--- src/rtl/imm_extend_pipe_if.sv ---
// Handshake bundle for imm_extend_pipe.
//   in_valid/in_ready/instr/imm_src : producer side (instr carries instruction bits [31:7])
//   out_valid/out_ready/imm_ext/out_illegal : consumer side
//   illegal_cnt : saturating count of accepted illegal entries
// Modports: slave = the immediate block, master = the surrounding environment
// (producer and consumer together).
interface imm_extend_pipe_if #(
  parameter int unsigned XLEN  = 32,
  parameter int unsigned CNT_W = 8
);
  logic             in_valid;
  logic             in_ready;
  logic [24:0]      instr;
  logic [2:0]       imm_src;
  logic             out_valid;
  logic             out_ready;
  logic [XLEN-1:0]  imm_ext;
  logic             out_illegal;
  logic [CNT_W-1:0] illegal_cnt;

  modport master (
    output in_valid, instr, imm_src, out_ready,
    input  in_ready, out_valid, imm_ext, out_illegal, illegal_cnt
  );

  modport slave (
    input  in_valid, instr, imm_src, out_ready,
    output in_ready, out_valid, imm_ext, out_illegal, illegal_cnt
  );
endinterface

--- src/rtl/imm_extend_pipe.sv ---
// Immediate extractor/extender with a two-entry (OUT + SKID) elastic output buffer.
// Decodes the RISC-V I/S/B/U/J immediate formats (and optionally the CSR zimm)
// combinationally from the offered instruction, then buffers the result so the
// producer sees a registered in_ready and the consumer sees stable data.
// Ports:
//   clk   : clock, rising edge
//   rst_n : asynchronous active-low reset
//   bus   : imm_extend_pipe_if.slave (handshakes, instr, imm_src, imm_ext, out_illegal,
//           illegal_cnt)
// Optional feature: define IMM_EXTEND_ZIMM_EN to decode imm_src 3'b101 as the
// zero-extended CSR zimm; otherwise 3'b101 is treated as illegal.
module imm_extend_pipe #(
  parameter int unsigned XLEN  = 32,
  parameter int unsigned CNT_W = 8
) (
  input  logic             clk,
  input  logic             rst_n,
  imm_extend_pipe_if.slave bus
);

  if (XLEN != 32 && XLEN != 64) begin : g_xlen_chk
    $error("imm_extend_pipe: XLEN must be 32 or 64");
  end

  localparam logic [1:0] ST_EMPTY = 2'd0;
  localparam logic [1:0] ST_ONE   = 2'd1;
  localparam logic [1:0] ST_TWO   = 2'd2;

  localparam logic [2:0] SRC_I = 3'b000;
  localparam logic [2:0] SRC_S = 3'b001;
  localparam logic [2:0] SRC_B = 3'b010;
  localparam logic [2:0] SRC_U = 3'b011;
  localparam logic [2:0] SRC_J = 3'b100;
  localparam logic [2:0] SRC_Z = 3'b101;

  // Indexed as the full instruction so field slices read like the ISA manual.
  logic [31:7]     w_ins;
  logic [31:0]     w_imm32;
  logic            w_sext;
  logic            w_ill;
  logic [XLEN-1:0] w_imm;
  logic            w_acc;
  logic            w_pop;

  logic [1:0]       r_state;
  logic             r_rdy;      // low during reset, high from the first edge after release
  logic [XLEN-1:0]  r_out_imm;
  logic             r_out_ill;
  logic [XLEN-1:0]  r_skid_imm;
  logic             r_skid_ill;
  logic [CNT_W-1:0] r_cnt;

  assign w_ins = bus.instr;

  always_comb begin
    w_imm32 = '0;
    w_sext  = 1'b1;
    w_ill   = 1'b0;
    unique case (bus.imm_src)
      SRC_I: w_imm32 = {{20{w_ins[31]}}, w_ins[31:20]};
      SRC_S: w_imm32 = {{20{w_ins[31]}}, w_ins[31:25], w_ins[11:7]};
      SRC_B: w_imm32 = {{20{w_ins[31]}}, w_ins[7], w_ins[30:25], w_ins[11:8], 1'b0};
      SRC_U: w_imm32 = {w_ins[31:12], 12'b0};
      SRC_J: w_imm32 = {{12{w_ins[31]}}, w_ins[19:12], w_ins[20], w_ins[30:21], 1'b0};
`ifdef IMM_EXTEND_ZIMM_EN
      SRC_Z: begin
        w_imm32 = {27'b0, w_ins[19:15]};
        w_sext  = 1'b0;
      end
`else
      SRC_Z: w_ill = 1'b1;
`endif
      default: w_ill = 1'b1;
    endcase
  end

  // All signed formats already carry the sign in bit 31; widen from there.
  assign w_imm = w_sext ? XLEN'($signed(w_imm32)) : XLEN'(w_imm32);

  assign bus.in_ready    = r_rdy && (r_state != ST_TWO);
  assign bus.out_valid   = (r_state != ST_EMPTY);
  assign bus.imm_ext     = r_out_imm;
  assign bus.out_illegal = r_out_ill;
  assign bus.illegal_cnt = r_cnt;

  assign w_acc = bus.in_valid && bus.in_ready;
  assign w_pop = bus.out_valid && bus.out_ready;

  always_ff @(posedge clk or negedge rst_n) begin
    if (!rst_n) begin
      r_state    <= ST_EMPTY;
      r_rdy      <= 1'b0;
      r_out_imm  <= '0;
      r_out_ill  <= 1'b0;
      r_skid_imm <= '0;
      r_skid_ill <= 1'b0;
      r_cnt      <= '0;
    end else begin
      r_rdy <= 1'b1;
      if (w_acc && w_ill && (r_cnt != {CNT_W{1'b1}})) begin
        r_cnt <= r_cnt + CNT_W'(1);
      end
      unique case (r_state)
        ST_EMPTY: begin
          if (w_acc) begin
            r_out_imm <= w_imm;
            r_out_ill <= w_ill;
            r_state   <= ST_ONE;
          end
        end
        ST_ONE: begin
          if (w_acc && !w_pop) begin
            r_skid_imm <= w_imm;
            r_skid_ill <= w_ill;
            r_state    <= ST_TWO;
          end else if (w_acc && w_pop) begin
            r_out_imm <= w_imm;
            r_out_ill <= w_ill;
          end else if (w_pop) begin
            r_state <= ST_EMPTY;
          end
        end
        ST_TWO: begin
          // in_ready is low here, so only the consumer can move the buffer.
          if (w_pop) begin
            r_out_imm <= r_skid_imm;
            r_out_ill <= r_skid_ill;
            r_state   <= ST_ONE;
          end
        end
        default: r_state <= ST_EMPTY;
      endcase
    end
  end

endmodule

--- src/flat_wrapper.sv ---
// flat-port wrapper written by rule: the top's interface ports become plain ports
module imm_extend_pipe_flat 
#(
  parameter int unsigned XLEN  = 32,
  parameter int unsigned CNT_W = 8
)
  (clk, rst_n, bus_in_valid, bus_instr, bus_imm_src, bus_out_ready, bus_in_ready, bus_out_valid, bus_imm_ext, bus_out_illegal, bus_illegal_cnt);
  imm_extend_pipe_if #(.XLEN(XLEN), .CNT_W(CNT_W)) bus_i ();
  input  logic clk;
  input  logic rst_n;
  input wire logic [$bits(bus_i.in_valid)-1:0] bus_in_valid;
  input wire logic [$bits(bus_i.instr)-1:0] bus_instr;
  input wire logic [$bits(bus_i.imm_src)-1:0] bus_imm_src;
  input wire logic [$bits(bus_i.out_ready)-1:0] bus_out_ready;
  output wire logic [$bits(bus_i.in_ready)-1:0] bus_in_ready;
  output wire logic [$bits(bus_i.out_valid)-1:0] bus_out_valid;
  output wire logic [$bits(bus_i.imm_ext)-1:0] bus_imm_ext;
  output wire logic [$bits(bus_i.out_illegal)-1:0] bus_out_illegal;
  output wire logic [$bits(bus_i.illegal_cnt)-1:0] bus_illegal_cnt;
  assign bus_i.in_valid = bus_in_valid;
  assign bus_i.instr = bus_instr;
  assign bus_i.imm_src = bus_imm_src;
  assign bus_i.out_ready = bus_out_ready;
  assign bus_in_ready = bus_i.in_ready;
  assign bus_out_valid = bus_i.out_valid;
  assign bus_imm_ext = bus_i.imm_ext;
  assign bus_out_illegal = bus_i.out_illegal;
  assign bus_illegal_cnt = bus_i.illegal_cnt;
  imm_extend_pipe #(.XLEN(XLEN), .CNT_W(CNT_W)) u_core (.clk(clk), .rst_n(rst_n), .bus(bus_i));
endmodule
--- config.mk ---
export PLATFORM = ihp-sg13g2
export DESIGN_NAME = imm_extend_pipe_flat
export DESIGN_NICKNAME = d
export VERILOG_FILES = /design/src/rtl/imm_extend_pipe_if.sv /design/src/rtl/imm_extend_pipe.sv /design/src/flat_wrapper.sv
export SDC_FILE = /design/constraint.sdc
export NUM_CORES = 1
export LEC_CHECK = 0
export BUFFER_PORTS_ARGS = -buffer_cell sg13g2_buf_2
export CAP_MARGIN = 25
export CORE_ASPECT_RATIO = 0.8
export CORE_MARGIN = 18
export CORE_UTILIZATION = 45
export CTS_CLUSTER_SIZE = 5
export DETAILED_ROUTE_END_ITERATION = 10
export PLACE_DENSITY = 0.74
export SYNTH_ARGS = -nofsm -noshare
export SYNTH_HDL_FRONTEND = slang
export SYNTH_SLANG_ARGS = --single-unit
--- constraint.sdc ---
create_clock -name clk -period 1.8 [get_ports clk]
set_input_delay 0.09 -clock clk [delete_from_list [all_inputs] [get_ports clk]]
set_output_delay 0.09 -clock clk [all_outputs]
set_load 0.02 [all_outputs]
Word level (Yosys, flattened, before mapping)
Index checks and enable logic that the tools add are counted.
Word-level totals
  output and inout port bits: 43
  word-level logic and storage cells: 56
  register bits: 77
Cells by class
  reductions and logical operators: 16
  multiplexer cells: 18
  add/sub/neg operators: 1
  eq/ne operators: 14
Operators with widths (number)
  $pmux W32 S5: 1
  $mux W32: 4
  $pmux W32 S3: 1
  $mux W2: 5
  $add A8 B1 Y8 const B: 1
  $ne A8 B8 Y1 const B: 1
  $logic_and A1 B1 Y1: 7
  $eq A3 B2 Y1 const B: 2
  $ne A2 B1 Y1 const B: 3
  $pmux W2 S3: 1
  $mux W1: 5
  $reduce_and A5 Y1: 1
  $reduce_or A5 Y1: 1
  $ne A2 B2 Y1 const B: 2
  $reduce_and A4 Y1: 1
  $eq A3 B1 Y1 const B: 1
  $eq A3 B3 Y1 const B: 1
  $logic_not A3 Y1: 1
  $ne A3 B1 Y1 const B: 1
  $ne A3 B2 Y1 const B: 1
  $pmux W1 S3: 1
  $reduce_bool A3 Y1: 1
  $eq A2 B1 Y1 const B: 1
  $eq A2 B2 Y1 const B: 1
  other kinds (4): 4

Longest topological paths before layout
Gate-level depths: netlist of run 1.
  depth in word-level cells: 7
  gate-level depth with buffers: 8
  depth with buffers taken out: 4

Worst setup path after synthesis of run 1
No wires, ideal clock.
  path kind: flip-flop to flip-flop
  from: register u_core.r_state[1]
  to: register u_core.r_cnt[6], in the netlist u_core.bus.illegal_cnt[6]
  slack: 0.800 ns
  setup time: 0.122 ns
  path buffers: 1
  cell stages (with the launch flop): 6
  data required time: 1.678 ns
  data arrival time: 0.878 ns
  clock period less this slack: 1.000 ns
  path through: dfrbpq_1 -> buf_2 -> nor2b_2 -> nor3_2 -> and4_1 -> mux2_1
Between the ends
  longest elaborated chain between the ends: 5
Ends and longest elaborated chain
  start: declaration: RTL line imm_extend_pipe.sv:45  | logic [1:0] r_state;
  start signal: assignment: RTL line imm_extend_pipe.sv:91  | r_state <= ST_EMPTY;
  start signal: assignment: RTL line imm_extend_pipe.sv:108  | r_state <= ST_ONE;
  start signal: assignment: RTL line imm_extend_pipe.sv:115  | r_state <= ST_TWO;
  $ne A2 B2 Y1: RTL line imm_extend_pipe.sv:80  | assign bus.in_ready = r_rdy && (r_state != ST_TWO);
  $logic_and A1 B1 Y1: RTL line imm_extend_pipe.sv:80
  $logic_and A1 B1 Y1: RTL line imm_extend_pipe.sv:86  | assign w_acc = bus.in_valid && bus.in_ready;
  $logic_and A1 B1 Y1 (2 in a row): RTL line imm_extend_pipe.sv:100  | if (w_acc && w_ill && (r_cnt != {CNT_W{1'b1}})) begin
  end signal: assignment: RTL line imm_extend_pipe.sv:101  | r_cnt <= r_cnt + CNT_W'(1);
  end: declaration: RTL line imm_extend_pipe.sv:51  | logic [CNT_W-1:0] r_cnt;
No other way between the ends.
A chain may end at the register's enable or synchronous reset.

Worst setup path after layout of run 1
  from: register u_core.r_state[1]
  to: register u_core.r_out_imm[12], in the netlist u_core.bus.imm_ext[12]
Between the ends
  longest elaborated chain between the ends: 6
  elaborated cells on any way between the ends: 18
  classes of those cells: eq/ne (7); mux (1); reduce/logical (10)
Ends and longest elaborated chain
  $ne A2 B2 Y1 or $reduce_bool A2 Y1 (tied branches): RTL line imm_extend_pipe.sv:80, imm_extend_pipe.sv:81
  $logic_and A1 B1 Y1, on equally long branches: RTL line imm_extend_pipe.sv:80, imm_extend_pipe.sv:87
  $logic_and A1 B1 Y1 or $logic_not A1 Y1 (tied branches): RTL line imm_extend_pipe.sv:86, imm_extend_pipe.sv:112
  $logic_and A1 B1 Y1, on equally long branches: RTL line imm_extend_pipe.sv:112, imm_extend_pipe.sv:116
  $ne A2 B2 Y1 (no source line) or $ne A2 B1 Y1 (tied branches)
  $reduce_and A5 Y1 (no source line)
  end signal: assignment: RTL line imm_extend_pipe.sv:106  | r_out_imm <= w_imm;
  end signal: assignment: RTL line imm_extend_pipe.sv:117  | r_out_imm <= w_imm;
  end signal: assignment: RTL line imm_extend_pipe.sv:126  | r_out_imm <= r_skid_imm;
  end: declaration: RTL line imm_extend_pipe.sv:47  | logic [XLEN-1:0] r_out_imm;
Parallel ways exist; a longest one is shown, timed or not.

==> results of run 1 <==
## metrics by stage
step / power, mW / setup WS [ns]
after floorplan: 3.65 / 0.800
after global placement: 4.01 / 0.439
after detailed placement: 4.04 / 0.359
after CTS: 5.97 / 0.344
after global routing: 6.16 / 0.171
final: 5.93 / 0.319
## cell type report
cell class | count | share of cell area
sequential | 77 | 0.420
multi-input combinational | 310 | 0.332
timing repair buffer | 146 | 0.144
clock buffer | 17 | 0.0835
inverter | 28 | 0.0170
clock inverter | 3 | 0.00182
tie | 1 | 0.000808
## power by group
group | total (mW) | switching [mW] | internal [mW]
registers | 3.12 | 0.177 | 2.94
clock network | 1.90 | 0.563 | 1.33
logic | 0.916 | 0.542 | 0.374
## cell families after synthesis
| kind of cell | after synthesis | share of synthesized area |
|---|---|---|
| multiplexers | 10 | 0.0246 |
| buffers and inverters | 69 | 0.0813 |
| AO/OA/AOI/OAI | 151 | 0.209 |
| other | 1 | 0.000986 |
| XOR/XNOR | 1 | 0.00197 |
| flip-flops | 77 | 0.512 |
| AND/OR/NAND/NOR | 148 | 0.170 |
## flip-flops by register name, indices dropped and copies added, names as in the netlist
signal	flops
u_core.bus.imm_ext	32
u_core.r_state	2
u_core.bus.out_illegal	1
u_core.bus.illegal_cnt	8
u_core.r_skid_imm	32
u_core.r_rdy	1
u_core.r_skid_ill	1
## path summary, 6_finish.rpt
check                                                           to  slack (ns)  cells after the start
worst max-delay path            u_core.bus.imm_ext[12]$_DFFE_PN0P_        0.32                      8
worst min-delay path             u_core.r_skid_imm[19]$_DFFE_PN0P_        0.02                      3
worst max register to register  u_core.bus.imm_ext[12]$_DFFE_PN0P_        0.32                      8
worst min register to register    u_core.r_skid_imm[3]$_DFFE_PN0P_        0.29                      2
max in group asynchronous       u_core.bus.imm_ext[31]$_DFFE_PN0P_        1.21                      3
min in group asynchronous        u_core.r_skid_imm[19]$_DFFE_PN0P_        0.06                      1
## cell usage in the layout, fill, tap and decap left out, types with 23 or more instances in the layout
| cell | netlist | layout |
|---|---|---|
| dfrbpq_1 | 77 | 77 |
| buf_2 | 18 | 75 |
| buf_1 | 15 | 60 |
| o21ai_1 | 57 | 57 |
| nand2_1 | 47 | 47 |
| a21oi_1 | 42 | 42 |
| nand3_1 | 36 | 36 |
| inv_1 | 28 | 31 |
| nor2_1 | 27 | 27 |
| a22oi_1 | 23 | 23 |
## critical path: stages (launching register included)
cell	delay, ns
dfrbpq_1	0.18
nand3b_1	0.12
buf_1	0.17
buf_1	0.17
or2_1	0.16
buf_1	0.16
buf_1	0.17
a21o_1	0.13
o21ai_1	0.08
## routing by layer
metal / routed length [um] / part of all wire / track usage
Metal5: 0 / 0 / 0
Metal4: 296 / 0.019 / 0
Metal3: 7490 / 0.48 / 0.138
Metal2: 7770 / 0.50 / 0.189
==> impl_metrics.csv, run 1 <==
group,metric,value,unit
route,drc,0,
sta,drv_fanout,1,
final_layout,final_layout_size_suffix_gt1_frac,0.163,
worst_setup_path,setup.worst_path.class,"flop to flop",
final_layout,sequential_cell_area,3770,um2
global_routing,grt_pass1_wl,24200,um
clocking,clock_tree.root_cell,"buf_8",
place,hpwl,12200,um
die,floorplan.core_area,16200,um2
synth,most_common_cell_in_the_synthesized_netlist,"dfrbpq_1",
synth,synthDominantAreaCellType,"dfrbpq_1",
clocking,cts_made_buffers,17,
die,fp.dieW,179,um
final_layout,area_delta_synth_final,21.9,%
synth,mappedNetlistNets,489,
final_layout,finalNonFillerCells,582,
sta,clock-skew-final,0.0103,ns
synth,synth_area_per_cell,16.1,um2
sta,worst_slew_margin_relative_to_its_limit,0.849,
final_layout,fillCellCount,896,
clocking,ctsResizeCount,0,
worst_setup_path,cp-start-kind,"flop",
worst_setup_path,cp_data_arrival_time,1.64,ns
die,fp-row-count,30,
place,final_estimated_routing_congestion_in_global_placement,0.499,
worst_setup_path,worstPathRequired,1.96,ns
die,initial_utilization,0.455,
sta,timing_max_transition_violations_final,0,
global_routing,grt_util_all_layers,0.0802,
worst_setup_path,critical_path.endpoint_type,"flop",
clocking,cts_setup_buffers,0,
clocking,h-tree-depth,4,
final_layout,final_util,0.555,
sta,worst_hold_slack,0.0183,ns
route,route.detailed.vias_per_inst,6.22,
sta,layout_min_cycle_time,1.48,ns
worst_setup_path,r2r_start,"u_core.r_state[1]$_DFFE_PN0P_",
route,final_antenna_net_count,0,
synth,ys_top_cells_by_area,"dfrbpq_1 (51%), o21ai_1 (7.0%), a21oi_1 (5.2%)",
sta,rsz0062_at_grt,"false",
sta,setup_viol,0,
die,floorplan.tapcells,0,
clocking,cts_hold_repair.buffers,9,
hold_path,min-delay-path-class,"primary input to flop",
route,via_count,3622,
synth,ys_seq_area_frac,0.512,
clocking,cts_tree,"done",
sta,finalSetupTns,0,ns
synth,synth.ff_latch_count,77,
global_routing,pin_count_of_the_biggest_net_entering_global_routing,17,
route,dr.pass1.iters,4,
worst_setup_path,startpoint,"u_core.r_state[1]$_DFFE_PN0P_",
place,placed_cells,551,
global_routing,grt_antenna_before_repair,0,
global_routing,total_overflow_reported_by_the_global_router,0,
sta,fmaxAchievable,675,MHz
synth,number_of_distinct_library_cells_after_synthesis,29,
pwr,powerDensity,661,nW/um2
worst_setup_path,timing.critical_path.fanout_max,8,
route,drt_iter0_drc,187,
status,violations,"max-fanout violations",
route,mean_routed_wirelength_per_cell,26.7,um
synth,yosys-top-cells-count,"dfrbpq_1 (77), o21ai_1 (57), nand2_1 (47)",
place,numPortBuffers,74,
place,post_dp_cell_area,8030,um2
die,dieArea,26900,um2
clocking,clk_latency,0.30,ns
sta,report.final.hold_viol_count,0,
pwr,power.ir.vdd_worst,15.2,mV
pwr,p_leak,508,nW
clocking,clk_pin_slew_worst_paths,0.03,ns
die,chipHeight,150,um
synth,post-synth-top-area-fraction,0.512,
global_routing,first_global_vias,3794,
final_layout,finalInstanceArea,8980,um2
die,top_level_port_count,75,
route,wire_length_after_detailed_routing,15600,um
final_layout,num_antenna_cells,0,
synth,synth-warning-count,1,
sta,timing.final.crit_share,0.823,
synth,synthesis.instances,457,
clocking,tritoncts_num_sinks,77,
final_layout,multiInputGateArea,2980,um2
sta,transition_time_of_the_tightest_slew_check_pin,0.379,ns
job,drv.max_cap_violation_count,0,
final_layout,final_nets,613,
hold_path,hold_start,"bus_instr[12]",
synth,ys.flop_type,"dfrbpq_1",
status,run_status,"complete, but fails checks",
synth,synth.cell_area,7360,um2
clocking,cts_buffer_depth,2,
No activity file was read; power rests on OpenSTA's default activity.
==> inputs of run 2 (changes only) <==
ABC_AREA = 1   (was unset)
PLACE_DENSITY = 0.77   (was 0.74)
clock period = 1.25 ns   (was 1.8 ns; I/O delays follow)
==> run 2 against run 1 <==
  * The flow still finishes with violations (max-fanout violations)
  * Setup slack got worse by 0.21 ns
  * Final area is 2.3% lower
  * Synthesized area fell by 5.6%
  * Maximum frequency rose by 30%
  * Routed wire length is 9.2% lower
  * First-iteration DRC count shrank 17%
  * Utilization increased by 2.3 points
  * Sequential share of layout area increased by 1.0 points
  * Power grew 28%
  * Register-to-register slack got worse by 0.21 ns
  * Non-clock buffer count increased by 13
==> impl_metrics.csv, run 2 <==
group,metric,value,unit
synth,synth.cell_area,6950,um2
route,dr.pass1.iters,4,
global_routing,grt_antenna_before_repair,0,
route,routed-wl-metal3,6260,um
pwr,power.ir.vdd_worst,14.8,mV
sta,transition_time_of_the_tightest_slew_check_pin,0.392,ns
worst_setup_path,cp_data_arrival_time,1.36,ns
sta,timing_max_transition_violations_final,0,
hold_path,min-delay-path-class,"primary input to flop",
job,drv.max_cap_violation_count,0,
final_layout,fillCellCount,810,
worst_setup_path,cp-start-kind,"flop",
die,fp-row-count,29,
pwr,powerDensity,867,nW/um2
synth,synthesis.instances,471,
pwr,total_power,7.60,mW
hold_path,hold_depth,3,
final_layout,area_delta_synth_final,26.1,%
sta,layout_min_cycle_time,1.14,ns
route,drc,0,
synth,ys_seq_area_frac,0.543,
clocking,cts_tree,"done",
synth,most_common_cell_in_the_synthesized_netlist,"nand2_1",
sta,setup_viol,0,
die,chipHeight,147,um
die,floorplan.tapcells,0,
clocking,clk_pin_slew_worst_paths,0.03,ns
synth,synth-warning-count,1,
sta,worst_slew_margin_relative_to_its_limit,0.844,
final_layout,final_nets,658,
synth,ys_top_cells_by_area,"dfrbpq_1 (54%), nand2_1 (13%), nor2_1 (8.5%)",
route,wirelength_metal2,7430,um
route,mean_routed_wirelength_per_cell,22.5,um
global_routing,grt_pass1_wl,22600,um
synth,mappedNetlistNets,503,
final_layout,most-common-layout-cells,"nand2_1 (126), buf_2 (88), nor2_1 (81)",
place,hpwl,11000,um
final_layout,final_util,0.579,
die,floorplan.core_area,15200,um2
route,final_antenna_net_count,0,
global_routing,total_overflow_reported_by_the_global_router,0,
clocking,h-tree-depth,4,
clocking,tritoncts_num_sinks,77,
worst_setup_path,reg2reg_depth,11,
pwr,p_leak,461,nW
sta,report.final.hold_viol_count,0,
die,initial_utilization,0.459,
final_layout,layout.cells.most_common,"nand2_1",
route,wire_length_after_detailed_routing,14100,um
die,dieArea,25700,um2
sta,worst_slack,0.107,ns
sta,fmaxAchievable,875,MHz
worst_setup_path,setup.worst_path.class,"flop to flop",
sta,rsz0062_at_grt,"false",
place,detailedPlace.worstSlack,0.0412,ns
place,numPortBuffers,74,
sta,finalSetupTns,0,ns
global_routing,grt_util_all_layers,0.0762,
route,dr_wl_metal4,433,um
place,final_estimated_routing_congestion_in_global_placement,0.523,
route,via_count,3583,
synth,yosys-top-cells-count,"nand2_1 (128), nor2_1 (81), dfrbpq_1 (77)",
status,violations,"max-fanout violations",
final_layout,num_antenna_cells,0,
synth,number_of_distinct_library_cells_after_synthesis,26,
synth,synthDominantAreaCellType,"dfrbpq_1",
worst_setup_path,timing.critical_path.fanout_max,8,
synth,post-synth-top-area-fraction,0.543,
clocking,cts_made_buffers,17,
die,top_level_port_count,75,
synth,synth_area_per_cell,14.8,um2
sta,drv_fanout,1,
clocking,clk_latency,0.33,ns
synth,synth.ff_latch_count,77,
worst_setup_path,worstPathRequired,1.46,ns
clocking,cts_buffer_depth,2,
die,fp.dieW,175,um
sta,clock-skew-final,0.00454,ns
clocking,clock_tree.root_cell,"buf_4",
sta,timing.final.crit_share,0.915,
synth,ys.flop_type,"dfrbpq_1",
global_routing,pin_count_of_the_biggest_net_entering_global_routing,17,
status,run_status,"complete, but fails checks",
worst_setup_path,critical_path.endpoint_type,"flop",
route,route.detailed.vias_per_inst,5.71,
global_routing,first_global_vias,3630,
final_layout,final_layout_size_suffix_gt1_frac,0.195,
route,drt_iter0_drc,155,
## run 2: stage by stage
stage | area (um2) | std cells | hold WS [ns]
after CTS | 8690 | 621 | 0.00980
after global placement | 7850 | 575 | 0.247
after floorplan | 6950 | 471 | 0.145
after global routing | 8770 | 627 | 0.000674
final | 8770 | 627 | 0.0305
after detailed placement | 7850 | 575 | 0.246
## run 2: logic make-up after synthesis
| family | after synthesis | share of synthesized area |
|---|---|---|
| and+or+nand+nor | 257 | 0.286 |
| AOI/OAI and AO/OA | 81 | 0.109 |
| buffers and inverters | 51 | 0.0527 |
| DFF | 77 | 0.543 |
| xor gates and xnor gates | 3 | 0.00626 |
| muxes | 1 | 0.00261 |
| other | 1 | 0.00104 |
## run 2: area by class of cell
cell class | count | area [um2] | area share
Clock buffer | 17 | 392 | 0.0447
Clock inverter | 3 | 16.3 | 0.00186
Inverter | 28 | 161 | 0.0184
Multi-Input combinational cell | 342 | 2810 | 0.321
Sequential cell | 77 | 3770 | 0.430
Tie cell | 1 | 7.26 | 0.000828
Timing Repair Buffer | 159 | 1610 | 0.183
## run 2: power breakdown
group / total (mW) / switching (mW) / internal (mW)
sequential: 4.63 / 0.260 / 4.37
clock: 1.60 / 0.627 / 0.970
combinational: 1.37 / 0.779 / 0.592
## run 2: critical path, cell delays in order, from the launching register on
cell and delay, ns:
dfrbpq_1 0.18, inv_2 0.04, nor2_2 0.06, nor3_2 0.15, nand2_1 0.07, nand2_1 0.06
nand2_2 0.07, buf_4 0.11, buf_2 0.11, nor2_1 0.06, nand2_1 0.06, nand2_1 0.04
## run 2: final timing paths
| kind | endpoint | slack (ns) | startpoint |
|---|---|---|---|
| max in group asynchronous | u_core.r_skid_imm[9]$_DFFE_PN0P_ | 0.49 | rst_n |
| max reg2reg | u_core.bus.imm_ext[14]$_DFFE_PN0P_ | 0.11 | u_core.r_state[1]$_DFFE_PN0P_ |
| min reg2reg | u_core.bus.imm_ext[0]$_DFFE_PN0P_ | 0.29 | u_core.bus.imm_ext[0]$_DFFE_PN0P_ |
| max | u_core.bus.imm_ext[14]$_DFFE_PN0P_ | 0.11 | u_core.r_state[1]$_DFFE_PN0P_ |
| min in group asynchronous | u_core.r_skid_imm[15]$_DFFE_PN0P_ | 0.28 | rst_n |
| min | u_core.r_skid_imm[2]$_DFFE_PN0P_ | 0.03 | bus_instr[2] |
## run 2: repair_timing
| action | CTS | global route |
|---|---|---|
| resized for setup | 0 | 13 |
| endpoints found under the setup margin | 0 | 42 |
| endpoints found under the hold margin | 27 | 0 |
| hold buffers | 26 | 0 |
| setup buffers | 0 | 6 |
## run 2: metal layers
metal	up-vias	track usage	part of all wire
Metal2	1611	0.191	0.53
Metal5	-	0	0
Metal3	86	0.122	0.44
Metal1	1886	-	-
Metal4	0	0	0.031
==> inputs of run 3 (changes only) <==
CORE_ASPECT_RATIO = unset   (was 0.8)
==> run 3 against run 2 <==
  * The run still ends with max-fanout violations unresolved
  * Worst hold slack improved by 0.0073 ns
  * Non-clock buffer count unchanged
  * Via count down 3.9%
  * Sequential cell count unchanged
==> impl_metrics.csv, run 3 (same netlist as run 2, synthesis figures left out) <==
group,metric,value,unit
status,run_status,"complete, but fails checks",
status,violations,"max-fanout violations",
worst_setup_path,setup.worst_path.class,"flop to flop",
clocking,clk_pin_slew_worst_paths,0.03,ns
worst_setup_path,timing.critical_path.slowest_stage_cell,"dfrbpq_1",
route,drc,0,
sta,timing_max_transition_violations_final,0,
die,floorplan.core_area,15000,um2
worst_setup_path,slowest_delay,0.18,ns
global_routing,grt_pass1_wl,22500,um
route,wire_length_after_detailed_routing,13900,um
clocking,clk_latency,0.34,ns
worst_setup_path,ff2ff_setup_slack,0.08,ns
place,hpwl,10800,um
sta,finalSetupTns,0,ns
pwr,p_leak,435,nW
clocking,cts_tree,"done",
sta,layout_min_cycle_time,1.17,ns
place,final_estimated_routing_congestion_in_global_placement,0.546,
route,final_antenna_net_count,0,
sta,worst_slack,0.0842,ns
die,fp.dieW,160,um
worst_setup_path,cp-start-kind,"flop",
final_layout,final_layout_size_suffix_gt1_frac,0.204,
worst_setup_path,timing.critical_path.mode_cell,"inv_2",
pwr,power.ir.vdd_worst,11.8,mV
hold_path,min-delay-path-class,"primary input to flop",
sta,drv_fanout,1,
final_layout,num_antenna_cells,0,
die,floorplan.tapcells,0,
sta,clock-skew-final,0.00510,ns
worst_setup_path,reg2reg_to,"u_core.r_skid_imm[13]$_DFFE_PN0P_",
route,via_count,3444,
global_routing,first_global_vias,3556,
route,mean_routed_wirelength_per_cell,22.1,um
sta,timing.final.crit_share,0.933,
pwr,total_power,7.62,mW
sta,transition_time_of_the_tightest_slew_check_pin,0.262,ns
final_layout,finalInstanceArea,8830,um2
die,top_level_port_count,75,
clocking,h-tree-depth,4,
job,drv.max_cap_violation_count,0,
worst_setup_path,reg2reg_depth,9,
route,dr.pass1.iters,4,
global_routing,total_overflow_reported_by_the_global_router,0,
worst_setup_path,critical_path.endpoint_type,"flop",
worst_setup_path,cp_data_arrival_time,1.36,ns
worst_setup_path,worstPathRequired,1.45,ns
route,route.detailed.vias_per_inst,5.49,
die,initial_utilization,0.464,
clocking,cts_buffer_depth,2,
final_layout,final_nets,658,
final_layout,final_util,0.590,
die,fp-row-count,32,
clocking,tritoncts_num_sinks,77,
global_routing,grt_util_all_layers,0.0759,
sta,worst_slew_margin_relative_to_its_limit,0.896,
global_routing,pin_count_of_the_biggest_net_entering_global_routing,17,
worst_setup_path,worstSetupEndpoint,"u_core.r_skid_imm[13]$_DFFE_PN0P_",
clocking,clock_tree.root_cell,"buf_4",
final_layout,area_delta_synth_final,27.1,%
clocking,cts_made_buffers,17,
die,dieArea,25700,um2
place,detailedPlace.worstSlack,-0.0436,ns
worst_setup_path,critical_path.cell_chain,"inv_2 > nor2_2 > nor3_2 > nand2_1 > inv_2 > buf_8 > buf_1 > nor2_1 > a21oi_1",
place,post_dp_cell_area,7900,um2
route,drt_iter0_drc,139,
die,chipHeight,160,um
worst_setup_path,r2r_start,"u_core.r_state[1]$_DFFE_PN0P_",
global_routing,grt_antenna_before_repair,0,
final_layout,layout.cells.most_common,"nand2_1",
sta,setup_viol,0,
worst_setup_path,startpoint,"u_core.r_state[1]$_DFFE_PN0P_",
sta,fmaxAchievable,858,MHz
place,numPortBuffers,74,
pwr,powerDensity,863,nW/um2
final_layout,most-common-layout-cells,"nand2_1 (125), buf_2 (86), nor2_1 (79)",
worst_setup_path,timing.critical_path.fanout_max,8,
sta,report.final.hold_viol_count,0,
[run 3: cell count changes in the layout (fill, tap and decap cells not counted)]
| cell | change |
|---|---|
| buf_1 | -3 |
| buf_4 | +2 |
| nand2_1 | -1 |
| nand2_2 | +1 |
| nor2_2 | +2 |
| buf_2 | -2 |
| buf_8 | +3 |
| inv_2 | +1 |
| inv_4 | -1 |
| nor2_1 | -2 |
[run 3: worst min path at each step]
stage | start | to | slack (ns) | depth (start not counted)
2_1_floorplan | bus_out_ready | u_core.r_state[1]$_DFFE_PN0P_ | 0.15 | 1
3_3_place_gp | bus_out_ready | u_core.r_state[1]$_DFFE_PN0P_ | 0.24 | 2
3_5_place_dp | bus_out_ready | u_core.r_state[1]$_DFFE_PN0P_ | 0.25 | 2
4_1_cts | bus_instr[0] | u_core.r_skid_imm[0]$_DFFE_PN0P_ | 0.03 | 5
5_1_grt | bus_instr[6] | u_core.r_skid_imm[13]$_DFFE_PN0P_ | 0.03 | 3
6_report | bus_instr[24] | u_core.r_skid_imm[31]$_DFFE_PN0P_ | 0.04 | 5
[run 3: repair_timing]
action | CTS | global route
pin swaps | 0 | 2
endpoints found under the setup margin | 13 | 32
setup buffers | 0 | 3
cloned | 0 | 0
hold buffers | 26 | 0
endpoints found under the hold margin | 26 | 0
gates resized for setup | 2 | 20
[run 3: cell type report]
| class | count | area (um2) |
|---|---|---|
| Tie cell | 1 | 7.26 |
| Sequential cell | 77 | 3770 |
| Fill cell | 843 | 6150 |
| Timing Repair Buffer | 159 | 1670 |
| Multi-Input combinational cell | 342 | 2820 |
| Inverter | 28 | 158 |
| Clock inverter | 3 | 16.3 |
| Clock buffer | 17 | 392 |
[run 3: power by group]
part,switching (mW),internal [mW],total (mW)
sequential,0.258,4.37,4.63
combinational,0.780,0.609,1.39
clock,0.628,0.971,1.60
total,1.67,5.95,7.62
[run 3: worst max-delay path: cells and delay by family, from the launching register on]
kind / cells / cell delay (ns)
and+or+nand+nor: 4 / 0.40
DFF: 1 / 0.18
buffers and inverters: 4 / 0.37
AOI/OAI and AO/OA: 1 / 0.09
[run 3: metal layers]
layer   global-route usage  up-vias  wire, um
Metal4                   0        0       197
Metal1                   -     1886         -
Metal3               0.114       39      5940
Metal5                   0        -         0
Metal2               0.200     1519      7730
[run 3: metrics by stage]
step	hold slack (ns)	std cells
floorplan	0.145	471
global route	0.0296	627
detailed placement	0.250	578
global placement	0.239	578
finish	0.0378	627
CTS	0.0295	624
